## config.mk

```make
export PLATFORM = asap7
export DESIGN_NAME = fp_addsub_arbiter
export DESIGN_NICKNAME = d
export VERILOG_FILES = /design/src/rtl/fp_ctrl_pkg.sv /design/src/rtl/fp_addsub_arbiter_rr.sv /design/src/rtl/fp_addsub_arbiter.sv
export SDC_FILE = /design/constraint.sdc
export NUM_CORES = 1
export LEC_CHECK = 0
export BUFFER_PORTS_ARGS = -buffer_cell BUFx2_ASAP7_75t_R
export CORE_UTILIZATION = 42
export CORNER = BC
export DETAILED_ROUTE_END_ITERATION = 16
export PLACE_DENSITY = 0.66
export SLEW_MARGIN = 20
export SYNTH_ARGS = -nofsm -noshare
export SYNTH_HDL_FRONTEND = slang
export SYNTH_SLANG_ARGS = --single-unit
```

## constraint.sdc

```tcl
# times in ps, capacitances in fF
create_clock -name clk -period 300 [get_ports clk]
set_input_delay 45 -clock clk [delete_from_list [all_inputs] [get_ports clk]]
set_output_delay 45 -clock clk [all_outputs]
set_load 10 [all_outputs]
```

## src/rtl/fp_ctrl_pkg.sv

```systemverilog
// rtl/fp_ctrl_pkg.sv - shared constants and tag type for the FP add/sub arbiter
package fp_ctrl_pkg;
  localparam int DATA_W          = 32;
  localparam int ADD_LATENCY_DEF = 6;
  localparam int TAG_ID_W        = 3;   // wide enough for up to 8 requesters
  localparam logic OP_ADD = 1'b0;
  localparam logic OP_SUB = 1'b1;

  typedef struct packed {
    logic                valid;
    logic [TAG_ID_W-1:0] id;
  } tag_t;
endpackage

```

## src/rtl/fp_addsub_arbiter_rr.sv

```systemverilog
// rtl/fp_addsub_arbiter_rr.sv - combinational round-robin grant with registered pointer
module rr_arbiter #(
  parameter int N   = 4,
  parameter int IDW = 2
) (
  input  logic           clk,
  input  logic           rst,
  input  logic [N-1:0]   req,
  input  logic           advance,
  output logic [N-1:0]   gnt,
  output logic [IDW-1:0] gnt_id
);
  logic [IDW-1:0] ptr;
  logic [2*N-1:0] dbl;
  logic [N-1:0]   rot;
  logic [IDW-1:0] off;
  logic [IDW:0]   sum;
  logic           found;

  // Rotate requests so bit 0 is the pointer position; the lowest set bit wins.
  always_comb begin
    dbl   = {req, req} >> ptr;
    rot   = dbl[N-1:0];
    off   = '0;
    found = 1'b0;
    for (int k = N-1; k >= 0; k--) begin
      if (rot[k]) begin
        off   = IDW'(k);
        found = 1'b1;
      end
    end
    sum = {1'b0, ptr} + {1'b0, off};
    if (sum >= (IDW+1)'(N)) sum = sum - (IDW+1)'(N);
    gnt_id = sum[IDW-1:0];
    gnt    = found ? (N'(1) << gnt_id) : '0;
  end

  always_ff @(posedge clk) begin
    if (rst) ptr <= '0;
    else if (advance) ptr <= (gnt_id == IDW'(N-1)) ? '0 : gnt_id + 1'b1;
  end
endmodule

```

## src/rtl/fp_addsub_arbiter.sv

```systemverilog
// rtl/fp_addsub_arbiter.sv - shares one pipelined FP adder among NUM_REQ requesters
module fp_addsub_arbiter
  import fp_ctrl_pkg::*;
#(
  parameter int NUM_REQ     = 4,
  parameter int ID_W        = 2,
  parameter int ADD_LATENCY = ADD_LATENCY_DEF
) (
  input  logic                             clk,
  input  logic                             rst,
  input  logic [NUM_REQ-1:0]               req_valid,
  output logic [NUM_REQ-1:0]               req_ready,
  input  logic [NUM_REQ*DATA_W-1:0]        req_a,
  input  logic [NUM_REQ*DATA_W-1:0]        req_b,
  input  logic [NUM_REQ-1:0]               req_op,
  input  logic                             hold,
  output logic [DATA_W-1:0]                add_a,
  output logic [DATA_W-1:0]                add_b,
  output logic                             add_op,
  output logic                             add_ce,
  input  logic [DATA_W-1:0]                add_result,
  output logic                             resp_valid,
  output logic [ID_W-1:0]                  resp_id,
  output logic [DATA_W-1:0]                resp_data,
  output logic [NUM_REQ*DATA_W-1:0]        last_result,
  output logic [$clog2(ADD_LATENCY+2)-1:0] inflight
);
  logic [NUM_REQ-1:0]  gnt;
  logic [ID_W-1:0]     gnt_id;
  logic                accept;
  logic                iss_valid;
  logic [TAG_ID_W-1:0] iss_id;
  tag_t                tag [ADD_LATENCY];
  logic                resp_fire;
  logic [ID_W-1:0]     last_id;

  assign add_ce    = !hold;
  assign req_ready = (hold || rst) ? '0 : gnt;
  assign accept    = |(req_valid & req_ready);

  rr_arbiter #(.N(NUM_REQ), .IDW(ID_W)) u_arb (
    .clk     (clk),
    .rst     (rst),
    .req     (req_valid),
    .advance (accept),
    .gnt     (gnt),
    .gnt_id  (gnt_id)
  );

  always_ff @(posedge clk) begin
    if (rst) begin
      iss_valid <= 1'b0;
      iss_id    <= '0;
      add_a     <= '0;
      add_b     <= '0;
      add_op    <= 1'b0;
    end else if (add_ce) begin
      iss_valid <= accept;
      iss_id    <= TAG_ID_W'(gnt_id);
      if (accept) begin
        add_a  <= req_a[gnt_id*DATA_W +: DATA_W];
        add_b  <= req_b[gnt_id*DATA_W +: DATA_W];
        add_op <= req_op[gnt_id];
      end
    end
  end

  // Tag stages advance in lockstep with the adder so the last stage lines up with add_result.
  always_ff @(posedge clk) begin
    if (rst) begin
      for (int i = 0; i < ADD_LATENCY; i++) tag[i] <= '0;
    end else if (add_ce) begin
      tag[0].valid <= iss_valid;
      tag[0].id    <= iss_id;
      for (int i = 1; i < ADD_LATENCY; i++) tag[i] <= tag[i-1];
    end
  end

  assign resp_fire = add_ce && tag[ADD_LATENCY-1].valid;
  assign last_id   = ID_W'(tag[ADD_LATENCY-1].id);

  always_ff @(posedge clk) begin
    if (rst) begin
      resp_valid  <= 1'b0;
      resp_id     <= '0;
      resp_data   <= '0;
      last_result <= '0;
    end else begin
      resp_valid <= resp_fire;
      if (resp_fire) begin
        resp_id   <= last_id;
        resp_data <= add_result;
        last_result[last_id*DATA_W +: DATA_W] <= add_result;
      end
    end
  end

  always_ff @(posedge clk) begin
    if (rst) inflight <= '0;
    else begin
      case ({accept, resp_fire})
        2'b10:   inflight <= inflight + 1'b1;
        2'b01:   inflight <= inflight - 1'b1;
        default: inflight <= inflight;
      endcase
    end
  end
endmodule

```

==> results by group, run 1 <==
Synth
  – Async S/R FF share, synth: 0
  – Synth Flop Type: DFFHQNx1
  – Yosys warns: 1
  – Top cells by area, synth: DFFHQNx1 (40%), OA211x2 (16%), NAND2x1 (7.3%)
  – Number of synthesized register bits: around 250
  – Syn Nets: roughly 1800
  – Cell count after synthesis: 1536
  – Syn Area/Cell: 0.120 sq um
  – Area share of the largest cell type after synthesis: 0.403
  – Mapped cell area: ~180 sq um
  – Synth cell types: 25
  – Sequential share of the synthesized area: 0.403
  – Area leader, netlist: DFFHQNx1

Worst setup path
  – Worst setup path end: req_ready[0]
  – Worst Setup SP: u_arb.ptr[0]$_SDFFE_PP0P_
  – CP arrival: around 240 ps
  – Crit path kind: register to output port
  – Worst R2R Path Depth: 8
  – Maximum fanout along the worst path: 6
  – Worst R2R Setup Slack: a little under 40 ps
  – CP startpoint kind: register
  – Critical path cell sequence: NOR3x1 -> OR3x1 -> OA21x2 -> AND2x4 -> OR3x1 -> INVx1 -> BUFx6f
  – CP Data Required Time: 255 ps
  – Critical path capture point type: output port
  – Critical path's slowest cell: DFFHQNx2
  – Worst path max stage delay: roughly 51 ps
  – Most Frequent Cell on Critical Path: OR3x1
  – R2r endpoint: add_a[30]$_SDFFE_PP0P_
  – R2r startpoint: u_arb.ptr[0]$_SDFFE_PP0P_

Power
  – Logic pwr share: 0.294
  – Static leakage: around 150 nW
  – Switching fraction of total power: 0.313
  – Flop pwr share: 0.408
  – Clock share of power: 0.298
  – Internal: 0.00238 W
  – PwrDens: about 15000 mW/mm^2
  – Worst VDD drop: roughly 5500 uV
  – Switch Pwr: about 0.0011 W

GRT
  – First-pass GRT wire length: around 8500 microns
  – GR Util M4: 0.0674
  – Most Crowded Layer GR: M2
  – Vias in the first global route: between 15000 and 20000
  – Total track usage: 0.124
  – M3 Use GR: 0.220
  – M2 usage: 0.282
  – Largest net degree at the start of global routing: 52
  – Global route total overflow: 0

Floorplan
  – Die area: about 520 sq um
  – CORE AREA: 433 sq um
  – Chip Width: 22.9 microns
  – Die Y: between 20 and 25 microns
  – Cell Rows: 77
  – I/O Pins: between 500 and 600
  – Initial Utilization: 0.424

Layout
  – Ratio of cells with drive above 1 in the final layout: 0.505
  – Area grow syn2layout: 28.1%
  – Final-stage net count: 2394
  – Antenna cells: 0

Hold path
  – Worst min path class: input pin to register
  – Worst Min Path Start: add_result[20]

Place
  – Detail Placement HPWL: between 4000 and 5000 microns
  – Port-buffer cells: between 500 and 600
  – GP Congestion: between 0.6 and 0.7

Clocking
  – Clock transition at path regs: around 13 ps
  – CTS tree: built
  – CTS root buffer: BUFx4
  – H-tree Lvls: 1
  – CTS buffer count: 29
  – CTS Buffer Depth: 3
  – Worst skew pair latency: 75 ps
  – Clock sink total: 254

Route
  – DR vias: 16700
  – Drt via density: between 7 and 8
  – Initial DRC count: 429
  – 1st-pass router iterations: 4
  – Post-DRT Antenna Nets: 0
  – Post-DR wirelength/cell: 2.50 microns
  – # DRC: 0
  – Routed WL: between 5000 and 6000 microns

Job
  – Max_cap viols: 0

STA
  – Worst slew margin relative to its limit: 0.653
  – Fmax: approximately 3500 MHz
  – Final Cycle Share: 0.964
  – Setup violators final: 0
  – Fin crit period: between 200 and 300 ps
  – RSZ-0062 raised after global routing: yes
  – Final hold vios: 0
  – Layout Skew: 4.54 ps
  – WHS: around 6 ps
  – Worst slew pin tran: ~110 ps
  – Max Slew Vio Count: 0
  – TNS Setup: 0 ps

Status
  – Status: complete, no violations
[routing by layer]
metal / routed length [microns] / vias to the layer above / part of all wire
M2: 2070 / 8605 / 0.37
M4: 871 / 310 / 0.15
M3: 2390 / 1367 / 0.42
M1: - / 6372 / -
M7: 0 / - / 0
M5: 334 / 4 / 0.059
M6: 3 / 2 / 0.00053
[cell families (layout without fill, tap and decap cells)]
group,after synthesis,in the layout,share of synthesized area
AO/OA/AOI/OAI,464,464,0.268
flip-flops,254,254,0.403
buffers and inverters,401,980,0.123
XOR/XNOR,2,2,0.00175
AND/OR/NAND/NOR,415,415,0.204
[what timing repair did]
action	CTS	global route
hold endpoints to repair	186	8
hold buffers	90	7
pin swaps	0	2
endpoints found under the setup margin	4	4
resized for setup	6	4
setup buffers	3	1
[critical path: cells and delay by family, from the launching register on]
kind                   cells  cell delay [ps]
AND/OR/NAND/NOR            4               70
flip-flops                 1               51
buffers and inverters      2               25
AO/OA/AOI/OAI              1               19
[flip-flops by register name, indices dropped and copies added, names as in the netlist, 2 cells and up]
| register | count |
|---|---|
| add_a | 32 |
| add_b | 32 |
| iss_id | 2 |
| resp_id | 2 |
| inflight | 3 |
| last_result | 128 |
| u_arb.ptr | 2 |
| resp_data | 32 |
| tag | 18 |
[worst min path at each step]
stage                                          endpoint  slack [ps]  cells past startpoint
after floorplan                inflight[1]$_SDFFE_PP0P_          40                      1
after global placement         inflight[1]$_SDFFE_PP0P_          45                      2
after detailed placement       inflight[1]$_SDFFE_PP0P_          46                      2
after CTS                        add_b[14]$_SDFFE_PP0P_        0.09                      3
after global routing             add_b[18]$_SDFFE_PP0P_       0.001                      3
final                     last_result[116]$_SDFFE_PP0P_           6                      3
[power by group through the flow]
stage	clock (W)	combinational (W)	sequential, W
3_3_place_gp	0	0.000977	0.00145
6_report	0.00103	0.00102	0.00141
3_5_place_dp	0	0.000977	0.00145
2_1_floorplan	0	0.000758	0.00145
5_1_grt	0.00108	0.00105	0.00141
4_1_cts	0.00104	0.00101	0.00141
[cells in the mapped netlist, types with 2 or more instances]
cell,count
AO21x1,139
DFFHQNx1,254
OR4x1,66
BUFx2,138
NAND2x1,154
BUFx3,8
OA211x2,248
AND3x1,136
OR3x1,41
NOR2x1,6
AND2x2,8
OA21x2,69
BUFx12f,3
OAI21x1,3
OA22x2,2
INVx1,251
XNOR2x2,2
[stage by stage]
step	setup slack [ps]	area, sq um	power (W)	utilization	instances
after global routing	-2.49	235	0.00354	0.543	2269
final	10.8	235	0.00346	0.543	2269
after global placement	38.7	220	0.00243	0.509	2117
after detailed placement	37.6	220	0.00243	0.509	2117
after floorplan	44.9	184	0.00220	-	1536
after CTS	-0.204	235	0.00346	0.541	2261
[cell usage in the layout (no fill, tap or decap)]
cell type / netlist / routed
AO21x1: 139 / 139
NOR2x1: 6 / 6
OA22x2: 2 / 2
OA211x2: 248 / 248
XNOR2x2: 2 / 2
OR4x1: 66 / 66
DFFHQNx2: 0 / 2
OR2x2: 1 / 1
AO22x1: 1 / 1
DFFHQNx1: 254 / 252
NAND2x1: 154 / 153
AND2x2: 8 / 7
OR3x2: 0 / 4
NOR3x1: 1 / 1
BUFx24: 0 / 1
BUFx8: 0 / 26
AO221x1: 1 / 1
OAI21x1: 3 / 3
AND3x1: 136 / 136
AND2x4: 0 / 1
AOI21x1: 1 / 1
BUFx6f: 1 / 18
INVx1: 251 / 250
OA21x2: 69 / 69
OR3x1: 41 / 37
BUFx12: 0 / 2
BUFx2: 138 / 640
INVx3: 0 / 2
AND4x1: 1 / 1
BUFx3: 8 / 31
BUFx4: 0 / 3
BUFx4f: 0 / 7
NAND2x2: 1 / 2
[cell type report]
cell class              count  area, sq um
inverters                 251         11.0
repair buffers            678         51.6
flip-flops and latches    254         74.1
multi-input cells         881         87.1
clock inverters             1       0.0729
fillers                  2317          198
well taps                 154         4.49
clock buffers              50         7.01
Note: power is estimated with default switching activity, not from simulation.
==> inputs of run 2 (changes only) <==
Settings changed: CTS_BUF_LIST from default to BUFx4_ASAP7_75t_R.
==> results by group, run 2 (same netlist as run 1, synthesis figures left out) <==
Clocking
  – Clock sink total: 254 (unchanged)
  – Worst skew pair latency: 72 ps (was 75 ps)
  – CTS buffer count: 44 (was 29)
  – Clock transition at path regs: 13 ps (about the same)
  – CTS tree: built (unchanged)
  – CTS root buffer: BUFx4 (unchanged)
  – H-tree Lvls: 2 (was 1)
  – CTS Buffer Depth: 3 (unchanged)

Power
  – Worst VDD drop: 4050 uV (was 5450 uV)
  – PwrDens: 14500 mW/mm^2 (was 14700 mW/mm^2)
  – Static leakage: 147 nW (was 149 nW)
  – Pwr Total: 0.00338 W (was 0.00346 W)

Worst setup path
  – Worst path max stage delay: 53 ps (was 51 ps)
  – CP startpoint kind: register (unchanged)
  – Critical path's slowest cell: DFFHQNx2 (unchanged)
  – Maximum fanout along the worst path: 6 (unchanged)
  – CP Data Required Time: 255 ps (about the same)
  – Worst R2R Path Depth: 8 (unchanged)
  – Critical path capture point type: output port (unchanged)
  – Crit-path leading delay family: flip-flops (was simple AND/OR/NAND/NOR gates)
  – Most Frequent Cell on Critical Path: OA21x2 (was OR3x1)
  – Crit path kind: register to output port (unchanged)
  – Critical path cell sequence: NAND2x1 -> OA21x2 -> OA21x2 -> NAND2x2 -> OR3x1 -> INVx1 -> BUFx3 (was NOR3x1 -> OR3x1 -> OA21x2 -> AND2x4 -> OR3x1 -> INVx1 -> BUFx6f)
  – CP arrival: 243 ps (was 244 ps)
  – Crit path depth: 7 (unchanged)
  – CP bufs+invs: 2 (unchanged)

Layout
  – Fillers: 2361 (was 2317)
  – Antenna cells: 0 (unchanged)
  – Most frequent cells in the layout: BUFx2 (592), DFFHQNx1 (252), INVx1 (250) (was BUFx2 (640), DFFHQNx1 (252), INVx1 (250))
  – Seq. cell area: 74.1 sq um (unchanged)
  – Ratio of cells with drive above 1 in the final layout: 0.501 (was 0.505)
  – Area grow syn2layout: 26.5% (was 28.1%)
  – Commonest non-fill, non-tap cell in the layout: BUFx2 (unchanged)
  – Final-stage net count: 2373 (was 2394)
  – Multi-input logic area: 87.1 sq um (unchanged)
  – Design Area, Final: 232 sq um (was 235 sq um)
  – Largest Register: last_result (unchanged)
  – Max reg flops: 128 (unchanged)

GRT
  – Total track usage: 0.125 (was 0.124)
  – M3 Use GR: 0.217 (was 0.220)
  – Most Crowded Layer GR: M2 (unchanged)
  – M2 usage: 0.277 (was 0.282)
  – Largest net degree at the start of global routing: 52 (unchanged)
  – Global route total overflow: 0 (unchanged)
  – First-pass GRT wire length: 8440 microns (was 8480 microns)
  – GR Util M4: 0.0751 (was 0.0674)
  – Vias in the first global route: 15300 (was 15400)

STA
  – Fin crit period: 288 ps (was 289 ps)
  – Layout Skew: 4.25 ps (was 4.54 ps)
  – RSZ-0062 raised after global routing: yes (unchanged)
  – WHS: 4.53 ps (was 5.99 ps)
  – Worst slew margin relative to its limit: 0.633 (was 0.653)
  – Final Cycle Share: 0.959 (was 0.964)
  – TNS Setup: 0 ps (unchanged)
  – Worst slew pin tran: 117 ps (was 111 ps)
  – Setup violators final: 0 (unchanged)
  – Fmax: 3480 MHz (was 3460 MHz)
  – Final hold vios: 0 (unchanged)
  – Max Slew Vio Count: 0 (unchanged)

Floorplan
  – I/O Pins: 535 (unchanged)
  – Initial Utilization: 0.424 (unchanged)
  – CORE AREA: 433 sq um (unchanged)
  – Chip Width: 22.9 microns (unchanged)
  – Cell Rows: 77 (unchanged)
  – Die area: 525 sq um (unchanged)
  – Die Y: 22.9 microns (unchanged)

Route
  – # DRC: 0 (unchanged)
  – Wire length on M2: 2050 microns (was 2070 microns)
  – Initial DRC count: 421 (was 429)
  – M4 wire length: 892 microns (was 871 microns)
  – Post-DRT Antenna Nets: 0 (unchanged)
  – DR vias: 16600 (was 16700)
  – 1st-pass router iterations: 4 (unchanged)
  – M3 wire length: 2350 microns (was 2390 microns)
  – Drt via density: 7.37 (was 7.34)
  – Post-DR wirelength/cell: 2.51 microns (was 2.50 microns)
  – Routed WL: 5660 microns (was 5670 microns)

Hold path
  – Hold depth: 3 (unchanged)
  – Worst min path class: input pin to register (unchanged)

Place
  – GP Congestion: 0.606 (unchanged)
  – Port-buffer cells: 534 (unchanged)
  – Post-Place Cell Area: 220 sq um (unchanged)
  – Detail Placement HPWL: 4190 microns (unchanged)

Job
  – Max_cap viols: 0 (unchanged)

Status
  – Status: complete, no violations (unchanged)
[run 2: cell type report]
| type | count | area share |
|---|---|---|
| clock buffers | 62 | 0.0272 |
| clock inverters | 8 | 0.00213 |
| inverters | 251 | 0.0474 |
| multi-input cells | 881 | 0.375 |
| flip-flops and latches | 254 | 0.319 |
| well taps | 154 | 0.0193 |
| repair buffers | 642 | 0.210 |
[run 2: final timing paths]
| kind | startpoint | to | slack [ps] |
|---|---|---|---|
| worst max-delay path | u_arb.ptr[0]$_SDFFE_PP0P_ | req_ready[1] | 12 |
| worst min-delay path | req_a[78] | add_a[14]$_SDFFE_PP0P_ | 5 |
| worst max register to register | u_arb.ptr[0]$_SDFFE_PP0P_ | add_a[30]$_SDFFE_PP0P_ | 39 |
| worst min register to register | inflight[1]$_SDFFE_PP0P_ | inflight[1]$_SDFFE_PP0P_ | 46 |
[run 2: metrics by stage]
step                      cells   util  setup slack, ps
after floorplan            1536      -             44.9
after global placement     2117  0.509             38.7
after CTS                  2224  0.531           0.0801
after detailed placement   2117  0.509             37.6
final                      2252  0.536             12.3
after global routing       2252  0.536            -2.02
[run 2: repair_timing]
item,4_1_cts,5_1_grt
setup buffers,3,1
pin swaps,0,2
hold buffers,34,27
setup endpoints to repair,4,4
endpoints found under the hold margin,130,27
resized for setup,3,5
[run 2: routing by layer]
layer  vias up  part of all wire
M1        6334                 -
M2        8538              0.36
M3        1382              0.42
M4         344              0.16
M5           6             0.063
M6           2           0.00053
M7           -                 0
[run 2: tightest hold or removal path, delay by kind of cell]
kind	cells	cell delay, ps
buf+inv	1	10
compound gates	2	34
[run 2: power breakdown]
group | switching, W | internal, W
sequential | 0.0000308 | 0.00138
clock | 0.000469 | 0.000495
combinational | 0.000586 | 0.000419
total | 0.00109 | 0.00229
==> inputs of run 3 (changes only) <==
--- a/config.mk
+++ b/config.mk
@@ -7,9 +7,11 @@
 export LEC_CHECK = 0
 export BUFFER_PORTS_ARGS = -buffer_cell BUFx2_ASAP7_75t_R
-export CORE_UTILIZATION = 42
+export CELL_PAD_IN_SITES_DETAIL_PLACEMENT = 2
+export CELL_PAD_IN_SITES_GLOBAL_PLACEMENT = 2
+export CORE_UTILIZATION = 31
 export CORNER = BC
 export CTS_BUF_LIST = BUFx4_ASAP7_75t_R
 export DETAILED_ROUTE_END_ITERATION = 16
-export PLACE_DENSITY = 0.66
+export PLACE_DENSITY = 0.79
 export SLEW_MARGIN = 20
 export SYNTH_ARGS = -nofsm -noshare
==> constraint.sdc (replaced) <==
# times in ps, capacitances in fF
create_clock -name clk -period 300 [get_ports clk]
set_input_delay 15 -clock clk [delete_from_list [all_inputs] [get_ports clk]]
set_output_delay 15 -clock clk [all_outputs]
set_load 10 [all_outputs]
==> results by group, run 3 (same netlist as run 1, synthesis figures left out) <==
Clocking
  – H-tree Lvls: 2 (unchanged)
  – Clock sink total: 254 (unchanged)
  – CTS Buffer Depth: 3 (unchanged)
  – Worst skew pair latency: 74 ps (was 72 ps)
  – CTS tree: built (unchanged)
  – Clock transition at path regs: 13 ps (about the same)
  – CTS root buffer: BUFx4 (unchanged)
  – CTS buffer count: 46 (was 44)

GRT
  – Vias in the first global route: 19200 (was 15300)
  – Global route total overflow: 0 (unchanged)
  – Total track usage: 0.135 (was 0.125)
  – First-pass GRT wire length: 11800 microns (was 8440 microns)
  – Largest net degree at the start of global routing: 87 (was 52)

Layout
  – Antenna cells: 0 (unchanged)
  – Largest Register: last_result (unchanged)
  – Fillers: 4110 (was 2361)
  – Area grow syn2layout: 45.7% (was 26.5%)
  – Multi-input logic area: 87.3 sq um (was 87.1 sq um)
  – Max reg flops: 128 (unchanged)
  – Non-filler instance count after layout: 2739 (was 2252)
  – Final-stage net count: 2833 (was 2373)
  – Ratio of cells with drive above 1 in the final layout: 0.592 (was 0.501)
  – Commonest non-fill, non-tap cell in the layout: BUFx2 (unchanged)
  – Seq. cell area: 74.1 sq um (about the same)
  – Most frequent cells in the layout: BUFx2 (1041), DFFHQNx1 (253), INVx1 (250) (was BUFx2 (592), DFFHQNx1 (252), INVx1 (250))

Place
  – Placed Cells: 2138 (was 2117)
  – GP Congestion: 0.582 (was 0.606)
  – Port-buffer cells: 534 (unchanged)
  – Detail Placement HPWL: 4810 microns (was 4190 microns)
  – Setup WS pre-CTS: 53.5 ps (was 37.6 ps)

Floorplan
  – Die Y: 26.3 microns (was 22.9 microns)
  – Initial Utilization: 0.314 (was 0.424)
  – Die area: 694 sq um (was 525 sq um)
  – I/O Pins: 535 (unchanged)
  – Cell Rows: 89 (was 77)
  – CORE AREA: 584 sq um (was 433 sq um)
  – Chip Width: 26.3 microns (was 22.9 microns)

Route
  – Post-DRT Antenna Nets: 0 (unchanged)
  – Post-DR wirelength/cell: 3.21 microns (was 2.51 microns)
  – 1st-pass router iterations: 4 (unchanged)
  – DR vias: 20400 (was 16600)
  – # DRC: 0 (unchanged)
  – Initial DRC count: 353 (was 421)
  – Routed WL: 8790 microns (was 5660 microns)
  – Drt via density: 7.45 (was 7.37)

Power
  – Worst VDD drop: 2820 uV (was 4050 uV)
  – Static leakage: 170 nW (was 147 nW)
  – PwrDens: 13900 mW/mm^2 (was 14500 mW/mm^2)

Hold path
  – Worst min path class: input pin to register (unchanged)
  – Hold depth: 5 (was 3)

STA
  – Setup violators final: 6 (was 0)
  – WHS: 5.17 ps (was 4.53 ps)
  – Fmax: 3200 MHz (was 3480 MHz)
  – Max Slew Vio Count: 0 (unchanged)
  – Final Cycle Share: 1.04 (was 0.959)
  – Worst slew margin relative to its limit: 0.462 (was 0.633)
  – Fin crit period: 312 ps (was 288 ps)
  – Worst setup margin: -12.0 ps (was 12.3 ps)
  – Layout Skew: 5.47 ps (was 4.25 ps)
  – RSZ-0062 raised after global routing: yes (unchanged)
  – Worst slew pin tran: 172 ps (was 117 ps)
  – Final hold vios: 0 (unchanged)

Worst setup path
  – CP arrival: 380 ps (was 243 ps)
  – Critical path capture point type: register (was output port)
  – CP startpoint kind: register (unchanged)
  – CP Data Required Time: 368 ps (was 255 ps)
  – Maximum fanout along the worst path: 86 (was 6)
  – Worst R2R Path Depth: 10 (was 8)
  – Crit path kind: register to register (was register to output port)

Job
  – Max_cap viols: 0 (unchanged)

Status
  – Status: complete, but fails checks (was complete, no violations)
  – Failing checks: negative setup slack
-- run 3: cell types whose count changed in the layout (fill, tap and decap cells not counted), sizes merged --
cell,delta
BUF,+461
INV,+1
NAND2,+1
-- run 3: per-layer routing --
layer / track usage / wire length (microns) / vias up
M7: 0 / 0 / -
M3: 0.267 / 4180 / 1728
M5: 0.0370 / 416 / 2
M1: - / - / 7258
M2: 0.283 / 2990 / 11000
M4: 0.0721 / 1200 / 389
M6: 0.000802 / 0 / 0
-- run 3: what timing repair did --
| item | 4_1_cts | 5_1_grt |
|---|---|---|
| gates cloned | 0 | 3 |
| hold buffers | 444 | 70 |
| pin swaps | 0 | 21 |
| setup buffers | 2 | 12 |
| resized for setup | 7 | 12 |
| endpoints found under the hold margin | 229 | 55 |
| setup endpoints to repair | 3 | 40 |
-- run 3: worst paths after layout --
check | startpoint | to | slack (ps)
max | u_arb.ptr[0]$_SDFFE_PP0P_ | add_a[26]$_SDFFE_PP0P_ | -12
min | req_a[15] | add_a[15]$_SDFFE_PP0P_ | 5
max reg2reg | u_arb.ptr[0]$_SDFFE_PP0P_ | add_a[26]$_SDFFE_PP0P_ | -12
min reg2reg | iss_id[0]$_SDFFE_PP0N_ | tag[0][0]$_SDFFCE_PN0P_ | 50
-- run 3: worst max-delay path, stage by stage, from the launching register on --
cell and delay [ps]:
DFFHQNx2 47, NOR3x1 11, OR3x1 24, OA21x2 20
BUFx6f 16, BUFx24 19, AND3x1 34, OR4x1 26
BUFx2 15, OA211x2 26, BUFx2 14
-- run 3: cell type report --
type | instances | share of cell area
clock buffers | 66 | 0.0252
clock inverters | 9 | 0.00218
inverters | 251 | 0.0411
multi-input cells | 882 | 0.326
flip-flops and latches | 254 | 0.277
well taps | 178 | 0.0194
repair buffers | 1099 | 0.309
-- run 3: power breakdown --
part	switching [W]	total [W]	internal, W
registers	0.0000382	0.00142	0.00138
clock network	0.000507	0.00104	0.000529
logic	0.000694	0.00127	0.000573
-- run 3: stage by stage --
step / total power (W) / util / setup TNS, ps / area (sq um)
6_report: 0.00372 / 0.458 / -34.6 / 268
5_1_grt: 0.00380 / 0.458 / -162 / 268
4_1_cts: 0.00363 / 0.447 / 0 / 261
3_5_place_dp: 0.00244 / 0.379 / 0 / 221
3_3_place_gp: 0.00244 / 0.379 / 0 / 221
2_1_floorplan: 0.00220 / - / 0 / 184
